### src/rtl/psg_pkg.sv
// Shared types and byte-encoding helpers for the PSG bus writer.
// Channel 3 is the noise channel; volume writes set the type bit of the latch byte.
package psg_pkg;

    typedef enum logic [2:0] {
        ST_IDLE     = 3'd0,
        ST_SETUP    = 3'd1,
        ST_STROBE   = 3'd2,
        ST_WAIT_RDY = 3'd3,
        ST_RELEASE  = 3'd4,
        ST_GAP      = 3'd5
    } psg_state_e;

    typedef logic [1:0] psg_channel_t;

    localparam int LATCH_BIT = 7;
    localparam int CH_HI_BIT = 6;
    localparam int CH_LO_BIT = 5;
    localparam int VOL_BIT   = 4;
    localparam int CMD_W     = 13;

    localparam psg_channel_t NOISE_CH = 2'd3;

    typedef struct packed {
        psg_channel_t channel;
        logic         is_vol;
        logic [9:0]   value;
    } psg_cmd_t;

    function automatic logic has_data_byte(input psg_cmd_t c);
        return !c.is_vol && (c.channel != NOISE_CH);
    endfunction

    function automatic logic [7:0] latch_byte(input psg_cmd_t c);
        logic [7:0] b;
        b                      = '0;
        b[LATCH_BIT]           = 1'b1;
        b[CH_HI_BIT:CH_LO_BIT] = c.channel;
        b[VOL_BIT]             = c.is_vol;
        if (!c.is_vol && (c.channel == NOISE_CH)) begin
            b[3:0] = {1'b0, c.value[2:0]};
        end else begin
            b[3:0] = c.value[3:0];
        end
        return b;
    endfunction

    function automatic logic [7:0] data_byte(input psg_cmd_t c);
        return {2'b00, c.value[9:4]};
    endfunction

endpackage

### src/rtl/psg_cmd_fifo.sv
// Small synchronous command FIFO; simultaneous push and pop are both honoured.
module psg_cmd_fifo #(
    parameter int DEPTH = 4,
    parameter int WIDTH = 13
) (
    input  logic             clk_i,
    input  logic             rst_ni,
    input  logic             push_i,
    input  logic [WIDTH-1:0] data_i,
    input  logic             pop_i,
    output logic [WIDTH-1:0] data_o,
    output logic             full_o,
    output logic             empty_o
);

    localparam int PTR_W = $clog2(DEPTH);
    localparam int CNT_W = $clog2(DEPTH + 1);

    logic [WIDTH-1:0] mem_q [DEPTH];
    logic [PTR_W-1:0] wr_ptr_q, wr_ptr_d;
    logic [PTR_W-1:0] rd_ptr_q, rd_ptr_d;
    logic [CNT_W-1:0] count_q, count_d;
    logic             do_push, do_pop;

    assign full_o  = (count_q == CNT_W'(DEPTH));
    assign empty_o = (count_q == '0);
    assign do_push = push_i && !full_o;
    assign do_pop  = pop_i && !empty_o;
    assign data_o  = mem_q[rd_ptr_q];

    always_comb begin
        wr_ptr_d = wr_ptr_q;
        rd_ptr_d = rd_ptr_q;
        count_d  = count_q;
        if (do_push) begin
            wr_ptr_d = (wr_ptr_q == PTR_W'(DEPTH - 1)) ? '0 : wr_ptr_q + PTR_W'(1);
        end
        if (do_pop) begin
            rd_ptr_d = (rd_ptr_q == PTR_W'(DEPTH - 1)) ? '0 : rd_ptr_q + PTR_W'(1);
        end
        case ({do_push, do_pop})
            2'b10:   count_d = count_q + CNT_W'(1);
            2'b01:   count_d = count_q - CNT_W'(1);
            default: count_d = count_q;
        endcase
    end

    always_ff @(posedge clk_i or negedge rst_ni) begin
        if (!rst_ni) begin
            wr_ptr_q <= '0;
            rd_ptr_q <= '0;
            count_q  <= '0;
        end else begin
            wr_ptr_q <= wr_ptr_d;
            rd_ptr_q <= rd_ptr_d;
            count_q  <= count_d;
        end
    end

    // Storage needs no reset: the count alone decides what is valid.
    always_ff @(posedge clk_i) begin
        if (do_push) begin
            mem_q[wr_ptr_q] <= data_i;
        end
    end

endmodule

### src/rtl/psg_bus_writer.sv
// Drains queued PSG commands onto the chip bus as one or two strobed bytes,
// waiting for READY after each strobe and giving up after a bounded wait.
module psg_bus_writer
    import psg_pkg::*;
#(
    parameter int STROBE_CYC  = 16,
    parameter int TIMEOUT_CYC = 255,
    parameter int GAP_CYC     = 2
) (
    input  logic       CLK,
    input  logic       nRST,
    input  logic       cmd_valid,
    output logic       cmd_ready,
    input  logic [1:0] cmd_channel,
    input  logic       cmd_is_vol,
    input  logic [9:0] cmd_value,
    input  logic       READY,
    output logic       nCE,
    output logic       nWE,
    output logic [7:0] D,
    output logic       busy,
    output logic       err_timeout,
    input  logic       err_clr
);

    localparam int MAX_ST = (STROBE_CYC > GAP_CYC) ? STROBE_CYC : GAP_CYC;
    localparam int MAX_CYC = (TIMEOUT_CYC > MAX_ST) ? TIMEOUT_CYC : MAX_ST;
    localparam int CNT_W = $clog2(MAX_CYC + 1);

    localparam logic [CNT_W-1:0] STROBE_LAST  = CNT_W'(STROBE_CYC - 1);
    localparam logic [CNT_W-1:0] TIMEOUT_LAST = CNT_W'(TIMEOUT_CYC - 1);
    localparam logic [CNT_W-1:0] GAP_LAST     = CNT_W'(GAP_CYC - 1);

    psg_state_e       state_q, state_d;
    logic [CNT_W-1:0] cnt_q, cnt_d;
    logic [7:0]       byte_q, byte_d;
    logic [7:0]       second_q, second_d;
    logic             pend_q, pend_d;
    logic             err_q, err_d;
    logic             nce_q, nce_d;
    logic             nwe_q, nwe_d;
    logic             err_set;
    logic             fifo_pop;
    logic             fifo_full;
    logic             fifo_empty;
    logic [CMD_W-1:0] fifo_dout;
    psg_cmd_t         head;
    psg_cmd_t         cmd_in;

    assign cmd_in = '{channel: cmd_channel, is_vol: cmd_is_vol, value: cmd_value};
    assign head   = psg_cmd_t'(fifo_dout);

    psg_cmd_fifo #(
        .DEPTH (4),
        .WIDTH (CMD_W)
    ) u_fifo (
        .clk_i   (CLK),
        .rst_ni  (nRST),
        .push_i  (cmd_valid),
        .data_i  (cmd_in),
        .pop_i   (fifo_pop),
        .data_o  (fifo_dout),
        .full_o  (fifo_full),
        .empty_o (fifo_empty)
    );

    always_comb begin
        state_d  = state_q;
        cnt_d    = cnt_q;
        byte_d   = byte_q;
        second_d = second_q;
        pend_d   = pend_q;
        err_set  = 1'b0;
        fifo_pop = 1'b0;
        case (state_q)
            ST_IDLE: begin
                if (!fifo_empty) begin
                    fifo_pop = 1'b1;
                    byte_d   = latch_byte(head);
                    second_d = data_byte(head);
                    pend_d   = has_data_byte(head);
                    cnt_d    = '0;
                    state_d  = ST_SETUP;
                end
            end
            ST_SETUP: begin
                cnt_d   = '0;
                state_d = ST_STROBE;
            end
            ST_STROBE: begin
                if (cnt_q == STROBE_LAST) begin
                    cnt_d   = '0;
                    state_d = ST_WAIT_RDY;
                end else begin
                    cnt_d = cnt_q + CNT_W'(1);
                end
            end
            // READY is checked before the timeout so a last-moment READY still counts.
            ST_WAIT_RDY: begin
                if (READY) begin
                    cnt_d   = '0;
                    state_d = ST_RELEASE;
                end else if (cnt_q == TIMEOUT_LAST) begin
                    err_set = 1'b1;
                    pend_d  = 1'b0;
                    cnt_d   = '0;
                    state_d = ST_RELEASE;
                end else begin
                    cnt_d = cnt_q + CNT_W'(1);
                end
            end
            ST_RELEASE: begin
                cnt_d   = '0;
                state_d = ST_GAP;
            end
            ST_GAP: begin
                if (cnt_q == GAP_LAST) begin
                    cnt_d = '0;
                    if (pend_q) begin
                        byte_d  = second_q;
                        pend_d  = 1'b0;
                        state_d = ST_SETUP;
                    end else begin
                        byte_d  = '0;
                        state_d = ST_IDLE;
                    end
                end else begin
                    cnt_d = cnt_q + CNT_W'(1);
                end
            end
            default: begin
                byte_d  = '0;
                pend_d  = 1'b0;
                cnt_d   = '0;
                state_d = ST_IDLE;
            end
        endcase

        // Strobes are registered from the next state so the chip sees clean edges.
        nce_d = !(state_d inside {ST_SETUP, ST_STROBE, ST_WAIT_RDY, ST_RELEASE});
        nwe_d = !(state_d inside {ST_STROBE, ST_WAIT_RDY});
        err_d = err_set ? 1'b1 : (err_clr ? 1'b0 : err_q);
    end

    always_ff @(posedge CLK or negedge nRST) begin
        if (!nRST) begin
            state_q  <= ST_IDLE;
            cnt_q    <= '0;
            byte_q   <= '0;
            second_q <= '0;
            pend_q   <= 1'b0;
            err_q    <= 1'b0;
            nce_q    <= 1'b1;
            nwe_q    <= 1'b1;
        end else begin
            state_q  <= state_d;
            cnt_q    <= cnt_d;
            byte_q   <= byte_d;
            second_q <= second_d;
            pend_q   <= pend_d;
            err_q    <= err_d;
            nce_q    <= nce_d;
            nwe_q    <= nwe_d;
        end
    end

    assign nCE         = nce_q;
    assign nWE         = nwe_q;
    assign D           = byte_q;
    assign err_timeout = err_q;
    assign busy        = (state_q != ST_IDLE) || !fifo_empty;
    assign cmd_ready   = !fifo_full;

endmodule

### config.mk
export PLATFORM = ihp-sg13g2
export DESIGN_NAME = psg_bus_writer
export DESIGN_NICKNAME = d
export VERILOG_FILES = /design/src/rtl/psg_pkg.sv /design/src/rtl/psg_cmd_fifo.sv /design/src/rtl/psg_bus_writer.sv
export SDC_FILE = /design/constraint.sdc
export NUM_CORES = 1
export LEC_CHECK = 0
export BUFFER_PORTS_ARGS = -buffer_cell sg13g2_buf_1
export CAP_MARGIN = 20
export CORE_MARGIN = 30
export CORE_UTILIZATION = 40
export CTS_CLUSTER_SIZE = 8
export DETAILED_ROUTE_END_ITERATION = 10
export PLACE_DENSITY_LB_ADDON = 0.12
export SLEW_MARGIN = 20
export SYNTH_ARGS = -nofsm -noshare
export SYNTH_HDL_FRONTEND = slang
export SYNTH_SLANG_ARGS = --single-unit
### constraint.sdc
create_clock -name CLK -period 2.2 [get_ports CLK]
set_input_delay 0.44 -clock CLK [delete_from_list [all_inputs] [get_ports CLK]]
set_output_delay 0.44 -clock CLK [all_outputs]
set_load 0.02 [all_outputs]
Word-level counts from Yosys, hierarchy flattened. Memory sizes are Yosys's and may differ from the RTL's. Index checks and enable logic that the tools add are counted.

Output and inout bits: 13. Logic and storage cells: 100. Latch bits: 0. Memory bits (read-only): 0. Memory bits (writable): 52. Flip-flop bits (word level): 36. Memories kept: 1. Input bits: 18.

Memories: u_fifo.mem_q (depth 4, width 13, rd ports 1, clocked after Yosys merged registers in 0, wr ports 1, RTL line psg_cmd_fifo.sv:19) `logic [WIDTH-1:0] mem_q [DEPTH];`.

Bitwise gates (word level): 3. Multiplexer cells: 35. Reductions and logical operators: 22. $add $sub $neg: 5. Shift-type cells: 0. Order comparisons: 0. Equality and inequality tests: 23. Multipliers: 0. Divide/modulo/power cells: 0.

Operators with widths (count): $mux 8 (7); $pmux 8 s4 (1); $pmux 8 s3 (1); $pmux 3 s6 (1); $mux 3 (5); $mux 1 (14); $eq 3x2->1 const B (4); $eq 3x3->1 const B (4); $ne 2x2->1 const B (5); $add 8x1->8 const B (1); $eq 2x2->1 const B (4); $eq 8x1->1 const B (1); $eq 8x4->1 const B (1); $eq 8x8->1 const B (1); $eq 3x1->1 const B (2); $logic_not 3->1 (2); $mux 6 (1); $pmux 3 s2 (1); $reduce_bool 2->1 (3); $logic_not 1->1 (5); $reduce_and 5->1 (1); $add 2x1->2 const B (2); $logic_and 1x1->1 (4); $mux 2 (2); 13 further kinds (15).

Logic depth before layout (Yosys ltp). Gate-level depths: netlist of run 1.

Depth after elaboration: 7. Mapped depth: 9. Gate-level depth less buffers: 5.

Hierarchy. From an unflattened synthesis of run 1, not the netlist that was laid out.

Cells, all modules: 347. Area total of the unflattened synthesis: 7736.3 um2.

Modules (own cells, without submodules): psg_cmd_fifo (sequential area each 2890.3 um2, instances 1, cells an instance 177, area an instance 4966.0 um2); psg_bus_writer (sequential area each 1420.7 um2, instances 1, cells an instance 170, area an instance 2770.2 um2).

Worst setup path after synthesis of run 1. Ideal clock, no wire load.

Path kind: input port to flip-flop. From: input port cmd_valid. To: memory u_fifo.mem_q[1][10]. Stages: 7. Path buffers: 2. Arrival time: 1134 ps. Setup slack: 949 ps. Cell sequence: inv_1 > a21oi_2 > nand2_1 > or2_1 > buf_1 > buf_4 > mux2_1.

Word-level cells in the longest chain between the ends: 3.

Ends and longest elaborated chain: start: declaration (RTL line psg_bus_writer.sv:12) `input logic cmd_valid,`; $logic_and 1x1->1 (RTL line psg_cmd_fifo.sv:27) `assign do_push = push_i && !full_o;`; $mux 1 (RTL line psg_cmd_fifo.sv:62) `if (do_push) begin`; $mux 1 (not written as such) (RTL line psg_cmd_fifo.sv:63) `mem_q[wr_ptr_q] <= data_i;`; end: declaration (RTL line psg_cmd_fifo.sv:19).

Every way passes these cells.

Worst setup path after layout of run 1.
From: register state_q[1]. To: output port busy.

Word-level cells in the longest chain between the ends: 2.

Ends and longest elaborated chain: start: declaration (RTL line psg_bus_writer.sv:34) `psg_state_e state_q, state_d;`; start signal: assignment (RTL line psg_bus_writer.sv:156) `state_q <= state_d;`; $reduce_bool 3->1 (RTL line psg_bus_writer.sv:171) `assign busy = (state_q != ST_IDLE) || !fifo_empty;`; $logic_or 1x1->1 (RTL line psg_bus_writer.sv:171); end: declaration (RTL line psg_bus_writer.sv:21) `output logic busy,`.

Every way passes these cells.

==> metrics.txt, run 1 <==
Critical Path RT=about 1800 ps; fin nets=around 430; largest net degree at the start of global routing=17; vias per cell=5.92; area grow syn2layout=13.5%; Tot GR Track Use=under 10%; Tapcells=0; CP endpoint kind=output pin; top area cells in the synthesized netlist=dfrbpq_1 (59%), mux2_1 (15%), mux4_1 (6.8%); total wire length=11,800 µm; skew final=7.66 ps; Synth area leader=dfrbpq_1; post-synth top area share=between 50% and 60%; H-tree depth=4; peak supply drop=0.00450 V; HP Start=err_clr; library cells used by synthesis=34; list of most frequent post-synthesis cells=dfrbpq_1 (88), mux2_1 (60), nand2_1 (20); Syn Inst Count=between 300 and 400; Static Leak=~0.64 µW; Ys Warns=1; CP arrival=between 1000 and 1500 ps; clock root cell=buf_4; failing checks=fanout limit; CTS Buf Count=17; Critical Path End=busy; Layout Cells excl Fill=about 410; Slew @ Worst Pin=between 500 and 600 ps; Syn Area/Cell=around 24 µm²; Hold WC Path Type=in -> reg; Post-CTS Hold Fix Bufs=0; max-fanout violation count=1; Core Rows=35; final instance area=~8300 µm²; hold_ws=286 ps; CTS clock-pin slew for the worst setup and hold paths=30 ps; switch share=23.5%; gp weighted congestion=~0.49; CP Max Fanout=8; Critical path buffers and inverters=2; CP dominant cell by count=buf_1; Mapped Area=7320 µm²; Die W=between 150 and 200 µm; combinational power share=roughly 27%; reg2reg path depth=6; final hold vios=0; residual DRC count=0; DRT antenna net count=0; period utilisation layout=a little over 80%; crit path kind=reg -> out; post-route Metal2 wirelength=6360 µm; initial DRC count=between 90 and 100; sequential area share after synthesis=between 50% and 60%; area post-placement=approximately 7900 µm²; # Max-Cap Violations=0; wire length of the first global-routing pass=around 18,000 µm; CP top delay family=simple AND/OR/NAND/NOR gates; Startpoint Class=register; Die ar.=roughly 38,000 µm²; sequential power share=around 57%; placed cells=between 300 and 400; CTS tree=done; CP max stage cell=nor3_2; clock latency on the worst-skew pair=approximately 340 ps; Fmax=0.562 GHz; grt ovf=0; Synth Register Bits=88; port bufs=30; P_sw=1430 µW; status=finished, violations left; Setup Viol. Count Final=0; wire length per cell=between 20 and 30 µm; setup TNS=0 ps; first-pass detailed-route iteration total=4; core area=17,800 µm²; cell depth of the worst setup path=4; Initial Util=41.0%; Internal Power=4670 µW; Metal4 WL=~120 µm; Pins Over Slew Limit=0; most common cell in the netlist=dfrbpq_1; CP Launch Point=state_q[1]; antenna violations before repair=0; Max Root-Sink Buffers=2; r2r setup slk=roughly 650 ps; headroom to the max-slew limit=about four fifths; Reg2Reg Launch Point=state_q[2]; IO Count=31; Via Count=roughly 2.4k; post-CTS setup buffers=0; die height=a little under 200 µm; slowest stage delay, CP=270 ps; CTS Sinks=88; Pwr per Cell Area=735 nW/µm²; CP cell instances=buf_1 -> nor3_2 -> nand2_1 -> buf_1; Metal3 wire length=5310 µm; Final min period=approximately 1800 ps; Clk pwr share=roughly 16%; worst reg2reg endpoint=pend_q; commonest register cell after synthesis=dfrbpq_1; RSZ-0062 raised after global routing=false; diode count=0; Resize count post-CTS=0; HPWL Detailed=a little over 9000 µm; vias in the first global route=2,605; share of layout cells above drive strength 1=6.05%
-- placed cells by master (no fill, tap or decap), types with 2 or more instances in the layout --
master / instances
dfrbpq_1: 88
mux2_1: 60
tiehi: 52
buf_1: 49
nand2_1: 20
inv_1: 17
buf_8: 16
mux4_1: 13
nor2_1: 11
o21ai_1: 9
nand3_1: 8
a21oi_1: 8
a22oi_1: 8
xnor2_1: 7
xor2_1: 7
nor2b_1: 4
nor3_1: 4
nand2b_1: 4
nor3_2: 3
and2_1: 3
a21o_1: 3
and4_1: 2
nand4_1: 2
nor2_2: 2
nand3b_1: 2
or2_1: 2
-- state kept, by name (all words and copies together) (netlist names) --
signal / cells
second_q: 6
pend_q: 1
u_fifo.mem_q: 52
u_fifo.count_q: 3
nCE: 1
u_fifo.rd_ptr_q: 2
nWE: 1
u_fifo.wr_ptr_q: 2
D: 8
state_q: 3
err_timeout: 1
cnt_q: 8
-- stage by stage --
stage / util [%] / power, µW / setup slack (ps)
after CTS: 46.5 / 6180 / 389
final: 46.5 / 6110 / 421
after global placement: 44.1 / 5180 / 587
after floorplan: - / 4800 / 949
after global routing: 46.5 / 6420 / 273
after detailed placement: 44.1 / 5200 / 579
-- routing by layer --
metal,global-route usage [%],part of all wire (%)
Metal5,0,0
Metal4,0,0.98
Metal3,6.86,45
Metal2,10.7,54
-- final cells by class --
| type | count | area [µm²] |
|---|---|---|
| Inverter | 9 | 49.0 |
| Clock inverter | 8 | 43.5 |
| Sequential cell | 88 | 4310 |
| Timing Repair Buffer | 50 | 365 |
| Clock buffer | 17 | 392 |
| Tie cell | 52 | 377 |
| Fill cell | 1014 | 9540 |
| Multi-Input combinational cell | 189 | 2770 |
-- cell families (layout without fill, tap and decap cells) --
kind of cell    after synthesis  count (layout)  synth area share, %
flops                        88              88                 58.9
mux                          73              73                 21.6
simple gates                 72              72                 9.17
compound gates               30              30                 4.21
buf+inv                      28              84                 3.20
xor+xnor                     14              14                 2.78
other cells                   1              52               0.0992
-- power groups by stage --
stage               combinational (µW)  clock, µW  sequential, µW
CTS                               1690        990            3500
global route                      1820       1040            3550
finish                            1660        963            3490
global placement                  1660          0            3520
floorplan                         1410          0            3390
detailed placement                1680          0            3530
-- tightest hold or removal path, stage by stage --
cell and delay [ps]:
buf_1 50, nor2b_1 30, a21o_1 70
-- how the worst min path moves through the flow --
stage / end / slack, ps / cells past startpoint
finish: err_timeout / 290 / 3
global route: err_timeout / 250 / 3
CTS: err_timeout / 270 / 3
detailed placement: D[0] / 290 / 2
global placement: D[2] / 280 / 2
floorplan: u_fifo.wr_ptr_q[0] / 280 / 1
Power figures use the tool's default switching activity.
==> inputs of run 2 (changes only) <==
==> constraint.sdc (replaced) <==
create_clock -name CLK -period 1.7 [get_ports CLK]
set_input_delay 0.34 -clock CLK [delete_from_list [all_inputs] [get_ports CLK]]
set_output_delay 0.34 -clock CLK [all_outputs]
set_load 0.02 [all_outputs]
==> run 2 against run 1 <==
- global-route usage is essentially flat
- setup slack lost 230 ps
- the flow still finishes with violations (fanout limit)
- non-clock buffer count grew 6
- count of clock-buffer cells in the layout is the same
- clock power grew 30%
- die area is the same
- register-to-register slack lost 290 ps
- highest routed layer unchanged
- combinational power grew 30%
- sequential power grew 29%
- clock skew shrank 3.1 ps
==> metrics.txt, run 2 (synthesis gave the netlist of run 1 again) <==
layout filler cell count=1,013 (was 1,014); CP max stage cell=dfrbpq_1 (was nor3_2); antenna violations before repair=0 (unchanged); Critical path buffers and inverters=2 (unchanged); die height=195 µm (unchanged); Final Worst Setup Slack=191 ps (was 421 ps); # Max-Cap Violations=0 (unchanged); CP dominant cell by count=buf_1 (unchanged); CP Max Fanout=7 (was 8); share of layout cells above drive strength 1=6.44% (was 6.05%); area post-placement=7910 µm² (was 7870 µm²); port bufs=30 (unchanged); CP arrival=1170 ps (was 1340 ps); Pwr per Cell Area=947 nW/µm² (was 735 nW/µm²); period utilisation layout=between 80% and 90%; reg2reg path depth=5 (was 6); Layout Cells excl Fill=419 (was 413); DRT antenna net count=0 (unchanged); vias in the first global route=2,715 (was 2,605); Die W=195 µm (unchanged); Static Leak=0.640 µW (was 0.643 µW); final hold vios=0 (unchanged); Via Count=2,490 (was 2,445); Fmax=around 0.66 GHz; skew final=4.60 ps (was 7.66 ps); Metal3 wire length=5460 µm (was 5310 µm); status=finished, violations left (unchanged); Die ar.=38,100 µm² (unchanged); initial DRC count=95 (was 91); CTS clock-pin slew for the worst setup and hold paths=40 ps (was 30 ps); Metal3 Use GR=7.25% (was 6.86%); worst reg2reg endpoint=pend_q (unchanged); Final min period=between 1500 and 2000 ps; crit path kind=reg -> out (unchanged); grt ovf=0 (unchanged); largest net degree at the start of global routing=17 (unchanged); vias per cell=5.94 (was 5.92); Tapcells=0 (unchanged); wire length of the first global-routing pass=18,600 µm (was 18,300 µm); Pins Over Slew Limit=0 (unchanged); DP Worst Slack=294 ps (was 579 ps); Critical Path End=busy (unchanged); CTS Sinks=88 (unchanged); clock latency on the worst-skew pair=330 ps (was 340 ps); most common cell after layout, fill and taps aside=dfrbpq_1 (unchanged); Slew @ Worst Pin=348 ps (was 510 ps); CTS tree=done (unchanged); max-fanout violation count=1 (unchanged); placed cells=393 (was 388); wire length per cell=28.3 µm (was 28.5 µm); Most flops, register=u_fifo.mem_q (unchanged); CTS Buf Count=17 (unchanged); Hold WC Path Type=in -> reg (unchanged); total wire length=11,800 µm (about the same); Initial Util=41.0% (unchanged); area grow syn2layout=14.1% (was 13.5%); final core occ=46.8% (was 46.5%); RSZ-0062 raised after global routing=false (unchanged); setup TNS=0 ps (unchanged); clock root cell=buf_4 (unchanged); core area=17,800 µm² (unchanged); final instance area=8350 µm² (was 8300 µm²); gp weighted congestion=0.496 (was 0.494); diode count=0 (unchanged); most frequent cells in the layout=dfrbpq_1 (88), mux2_1 (60), buf_1 (53), tiehi (52), nand2_1 (20) (was dfrbpq_1 (88), mux2_1 (60), tiehi (52), buf_1 (49), nand2_1 (20)); grt peak-use layer=Metal2 (unchanged); IO Count=31 (unchanged); residual DRC count=0 (unchanged); Tot GR Track Use=4.33% (was 4.29%); r2r setup slk=360 ps (was 650 ps); fin nets=431 (was 425); Metal4 WL=296 µm (was 115 µm); headroom to the max-slew limit=86.1% (was 79.7%); CP Launch Point=u_fifo.count_q[0] (was state_q[1]); Metal2 Usage GRT=10.3% (was 10.7%); Largest register FFs=52 (unchanged); Startpoint Class=register (unchanged); cell depth of the worst setup path=4 (unchanged); CP top delay family=simple AND/OR/NAND/NOR gates (unchanged); first-pass detailed-route iteration total=4 (unchanged); CP endpoint kind=output pin (unchanged); H-tree depth=4 (unchanged); Critical Path RT=1360 ps (was 1760 ps); Core Rows=35 (unchanged); Reg2Reg Launch Point=cnt_q[4] (was state_q[2]); Setup Viol. Count Final=0 (unchanged); peak supply drop=0.0119 V (was 0.00450 V); Resize count post-CTS=0 (unchanged); HPWL Detailed=9120 µm (was 9060 µm); slowest stage delay, CP=240 ps (was 270 ps); Metal4 usage=0.148% (was 0%); Max Root-Sink Buffers=2 (unchanged); failing checks=fanout limit (unchanged); post-route Metal2 wirelength=6100 µm (was 6360 µm); CP cell instances=nor3_2 -> buf_1 -> nand2_1 -> buf_1 (was buf_1 -> nor3_2 -> nand2_1 -> buf_1)
run 2: timing repair:
item / 4_1_cts / 5_1_grt
endpoints found under the setup margin: 0 / 1
hold buffers: 0 / 0
setup buffers: 0 / 1
run 2: power breakdown:
group	switching (µW)	total, µW	internal [µW]
Combinational	918	2160	1240
Sequential	401	4500	4100
Clock	529	1250	723
run 2: cell type report:
type	count	area, µm²	share of cell area [%]
Clock buffer	17	392	4.69
Clock inverter	8	43.5	0.521
Inverter	9	49.0	0.587
Multi-Input combinational cell	189	2770	33.1
Sequential cell	88	4310	51.6
Tie cell	52	377	4.52
Timing Repair Buffer	56	412	4.93
run 2: worst min-delay path by stage:
stage,from,endpoint,slack (ps),cells after the start
after global routing,err_clr,err_timeout,160,3
after detailed placement,D[5],D[5],280,2
after floorplan,u_fifo.wr_ptr_q[0],u_fifo.wr_ptr_q[0],280,1
final,err_clr,err_timeout,190,3
after CTS,err_clr,err_timeout,180,3
after global placement,D[4],D[4],290,2
run 2: per-layer routing:
| layer | part of all wire (%) | vias up |
|---|---|---|
| Metal5 | 0 | - |
| Metal4 | 2.5 | 0 |
| Metal3 | 46 | 39 |
| Metal2 | 51 | 1112 |
| Metal1 | - | 1339 |
run 2: tightest hold or removal path, cell delays in order:
cell and delay [ps]:
buf_1 50, nor2b_1 30, a21o_1 70
run 2: through the flow:
step	total power, µW	hold slack, ps
after global routing	8350	164
after detailed placement	6740	284
after global placement	6710	289
final	7910	192
after floorplan	6210	282
after CTS	8010	178
==> inputs of run 3 (changes only) <==
--- a/config.mk
+++ b/config.mk
@@ -5,10 +5,11 @@
 export SDC_FILE = /design/constraint.sdc
 export NUM_CORES = 1
 export LEC_CHECK = 0
+export ABC_AREA = 1
 export BUFFER_PORTS_ARGS = -buffer_cell sg13g2_buf_1
 export CAP_MARGIN = 20
 export CORE_MARGIN = 30
-export CORE_UTILIZATION = 40
+export CORE_UTILIZATION = 23
 export CTS_CLUSTER_SIZE = 8
 export DETAILED_ROUTE_END_ITERATION = 10
 export PLACE_DENSITY_LB_ADDON = 0.12
==> run 3 against run 2 <==
- the run still ends with fanout limit unresolved
- clock skew rose by 4.8 ps
- die area up 59%
- power rose by 10%
- area after synthesis up 8.9%
- final cell count increased by 49%
- synthesized cell count grew 66%
- routed wire length rose by 33%
- setup slack improved by 71 ps
- sequential power shrank 3%
- hold slack better by 38 ps
- first-iteration DRC count rose by 4.2%
- non-clock buffer count increased by 8
- critical path type unchanged
==> metrics.txt, run 3 <==
CTS Buf Count=17 (unchanged); sequential area share after synthesis=54.1% (was 58.9%); list of most frequent post-synthesis cells=nand2_1 (138), dfrbpq_1 (88), o21ai_1 (86) (was dfrbpq_1 (88), mux2_1 (60), nand2_1 (20)); Post-CTS Hold Fix Bufs=0 (unchanged); Synth area leader=dfrbpq_1 (unchanged); post-synth top area share=54.1% (was 58.9%); initial DRC count=99 (was 95); Pins Over Slew Limit=0 (unchanged); clock latency on the worst-skew pair=310 ps (was 330 ps); Synth Register Bits=88 (unchanged); failing checks=fanout limit (unchanged); Multi-input gate area=2970 µm² (was 2770 µm²); Most flops, register=u_fifo.mem_q (unchanged); Mapped Area=7970 µm² (was 7320 µm²); Startpoint Class=register (unchanged); layout filler cell count=2,405 (was 1,013); total wire length=15,700 µm (was 11,800 µm); grt ovf=0 (unchanged); die height=246 µm (was 195 µm); Setup Viol. Count Final=0 (unchanged); Tapcells=0 (unchanged); area post-placement=8460 µm² (was 7910 µm²); CTS clock-pin slew for the worst setup and hold paths=30 ps (was 40 ps); Syn Area/Cell=15.7 µm² (was 23.9 µm²); Fmax=0.695 GHz (was 0.663 GHz); most common cell in the netlist=nand2_1 (was dfrbpq_1); CP Max Fanout=6 (was 7); commonest register cell after synthesis=dfrbpq_1 (unchanged); Ys Warns=1 (unchanged); post-CTS setup buffers=0 (unchanged); vias in the first global route=3,627 (was 2,715); Syn Inst Count=507 (was 306); library cells used by synthesis=28 (was 34); vias per cell=5.37 (was 5.94); Pwr per Cell Area=942 nW/µm² (was 947 nW/µm²); diode count=0 (unchanged); top area cells in the synthesized netlist=dfrbpq_1 (54%), nand2_1 (13%), o21ai_1 (9.8%) (was dfrbpq_1 (59%), mux2_1 (15%), mux4_1 (6.8%)); Largest register FFs=52 (unchanged); HPWL Detailed=12,200 µm (was 9120 µm); CTS tree=done (unchanged); largest net degree at the start of global routing=17 (unchanged); most frequent cells in the layout=nand2_1 (138), dfrbpq_1 (88), o21ai_1 (86), buf_1 (60), inv_1 (53) (was dfrbpq_1 (88), mux2_1 (60), buf_1 (53), tiehi (52), nand2_1 (20)); CP cell instances=nor2_2 -> nand2_2 -> nor2_2 -> inv_4 -> buf_1 (was nor3_2 -> buf_1 -> nand2_1 -> buf_1); max-fanout violation count=1 (unchanged); crit path kind=reg -> out (unchanged); Max Root-Sink Buffers=2 (unchanged); # Max-Cap Violations=0 (unchanged); first-pass detailed-route iteration total=6 (was 4); clock root cell=buf_8 (was buf_4); Register Area=4310 µm² (unchanged); wire length of the first global-routing pass=24,400 µm (was 18,600 µm); residual DRC count=0 (unchanged); skew final=9.42 ps (was 4.60 ps); fin nets=637 (was 431); wire length per cell=25.1 µm (was 28.3 µm); IO Count=31 (unchanged); H-tree depth=4 (unchanged); Via Count=3,356 (was 2,490); CP dominant cell by count=nor2_2 (was buf_1); setup TNS=0 ps (unchanged); CP endpoint kind=output pin (unchanged); Static Leak=1.60 µW (was 0.640 µW); CTS Sinks=88 (unchanged); Tot GR Track Use=3.59% (was 4.33%); headroom to the max-slew limit=86.7% (was 86.1%); final hold vios=0 (unchanged); Slew @ Worst Pin=335 ps (was 348 ps); DRT antenna net count=0 (unchanged); area grow syn2layout=16.3% (was 14.1%); Resize count post-CTS=0 (unchanged); status=finished, violations left (unchanged); Hold WC Path Type=in -> reg (unchanged); final instance area=9260 µm² (was 8350 µm²); slowest stage delay, CP=210 ps (was 240 ps); Initial Util=23.2% (was 41.0%); RSZ-0062 raised after global routing=false (unchanged); Die W=246 µm (was 195 µm); period utilisation layout=84.6% (was 88.8%); Die ar.=60,600 µm² (was 38,100 µm²); gp weighted congestion=0.479 (was 0.496); peak supply drop=0.0111 V (was 0.0119 V); antenna violations before repair=0 (unchanged); core area=34,400 µm² (was 17,800 µm²); CP arrival=1100 ps (was 1170 ps); share of layout cells above drive strength 1=7.52% (was 6.44%); Final min period=1440 ps (was 1510 ps); Core Rows=49 (was 35); CP max stage cell=dfrbpq_1 (unchanged); port bufs=30 (unchanged); Critical Path RT=1360 ps (about the same); most common cell after layout, fill and taps aside=nand2_1 (was dfrbpq_1)
[run 3: cell types whose count changed in the layout (fill, tap and decap cells not counted), moves of 7 or more]
cell / before / now
mux2_1: 60 / 6
nor2_1: 11 / 28
nand3_1: 8 / 18
buf_1: 53 / 60
buf_8: 16 / 2
inv_1: 17 / 53
a21oi_1: 8 / 16
nand2_1: 20 / 138
mux4_1: 13 / 0
o21ai_1: 9 / 86
buf_16: 0 / 16
[run 3: cell type report]
class / count / share of cell area [%]
tie: 52 / 4.07
multi-input combinational: 342 / 32.1
clock inverter: 8 / 0.470
sequential: 88 / 46.5
timing repair buffer: 64 / 5.31
inverter: 54 / 3.47
clock buffer: 17 / 8.09
[run 3: worst paths after layout]
kind | start | endpoint | slack (ps) | depth (start not counted)
max | state_q[1] | busy | 260 | 5
min | err_clr | err_timeout | 230 | 3
max reg2reg | u_fifo.count_q[0] | u_fifo.mem_q[3][8] | 380 | 7
min reg2reg | u_fifo.wr_ptr_q[0] | u_fifo.wr_ptr_q[0] | 290 | 1
max in group asynchronous | nRST | second_q[1] | 990 | 2
min in group asynchronous | nRST | u_fifo.count_q[1] | 410 | 1
[run 3: metrics by stage]
| stage | setup slack (ps) | instances | hold slack [ps] | util, % | power [µW] |
|---|---|---|---|---|---|
| finish | 261 | 625 | 230 | 26.9 | 8730 |
| detailed placement | 284 | 598 | 280 | 24.6 | 6720 |
| global placement | 259 | 598 | 277 | 24.6 | 6730 |
| global route | 127 | 625 | 200 | 26.9 | 9320 |
| floorplan | 672 | 558 | 260 | - | 6150 |
| CTS | 60.8 | 623 | 206 | 26.9 | 8870 |
[run 3: routing by layer]
| layer | vias up | track usage, % | routed length (µm) |
|---|---|---|---|
| Metal1 | 1868 | - | - |
| Metal2 | 1472 | 8.68 | 8420 |
| Metal5 | - | 0 | 0 |
| Metal3 | 16 | 5.97 | 7170 |
| Metal4 | 0 | 0 | 112 |
[run 3: cells by family after synthesis]
logic type	count (synthesis)	synth area share (%)
and+or+nand+nor	222	22.2
AOI/OAI and AO/OA	104	11.9
DFF	88	54.1
buffers and inverters	76	8.54
xor gates and xnor gates	10	1.82
muxes	6	1.37
other	1	0.0911
[run 3: critical path: cells and delay by family, from the launching register on]
kind / cells / cell delay, ps
buffers and inverters: 2 / 190
and+or+nand+nor: 3 / 380
DFF: 1 / 210
[run 3: power by group]
group / internal (µW) / switching (µW) / total [µW]
combinational: 831 / 1410 / 2240
clock: 1420 / 686 / 2110
sequential: 4030 / 340 / 4370
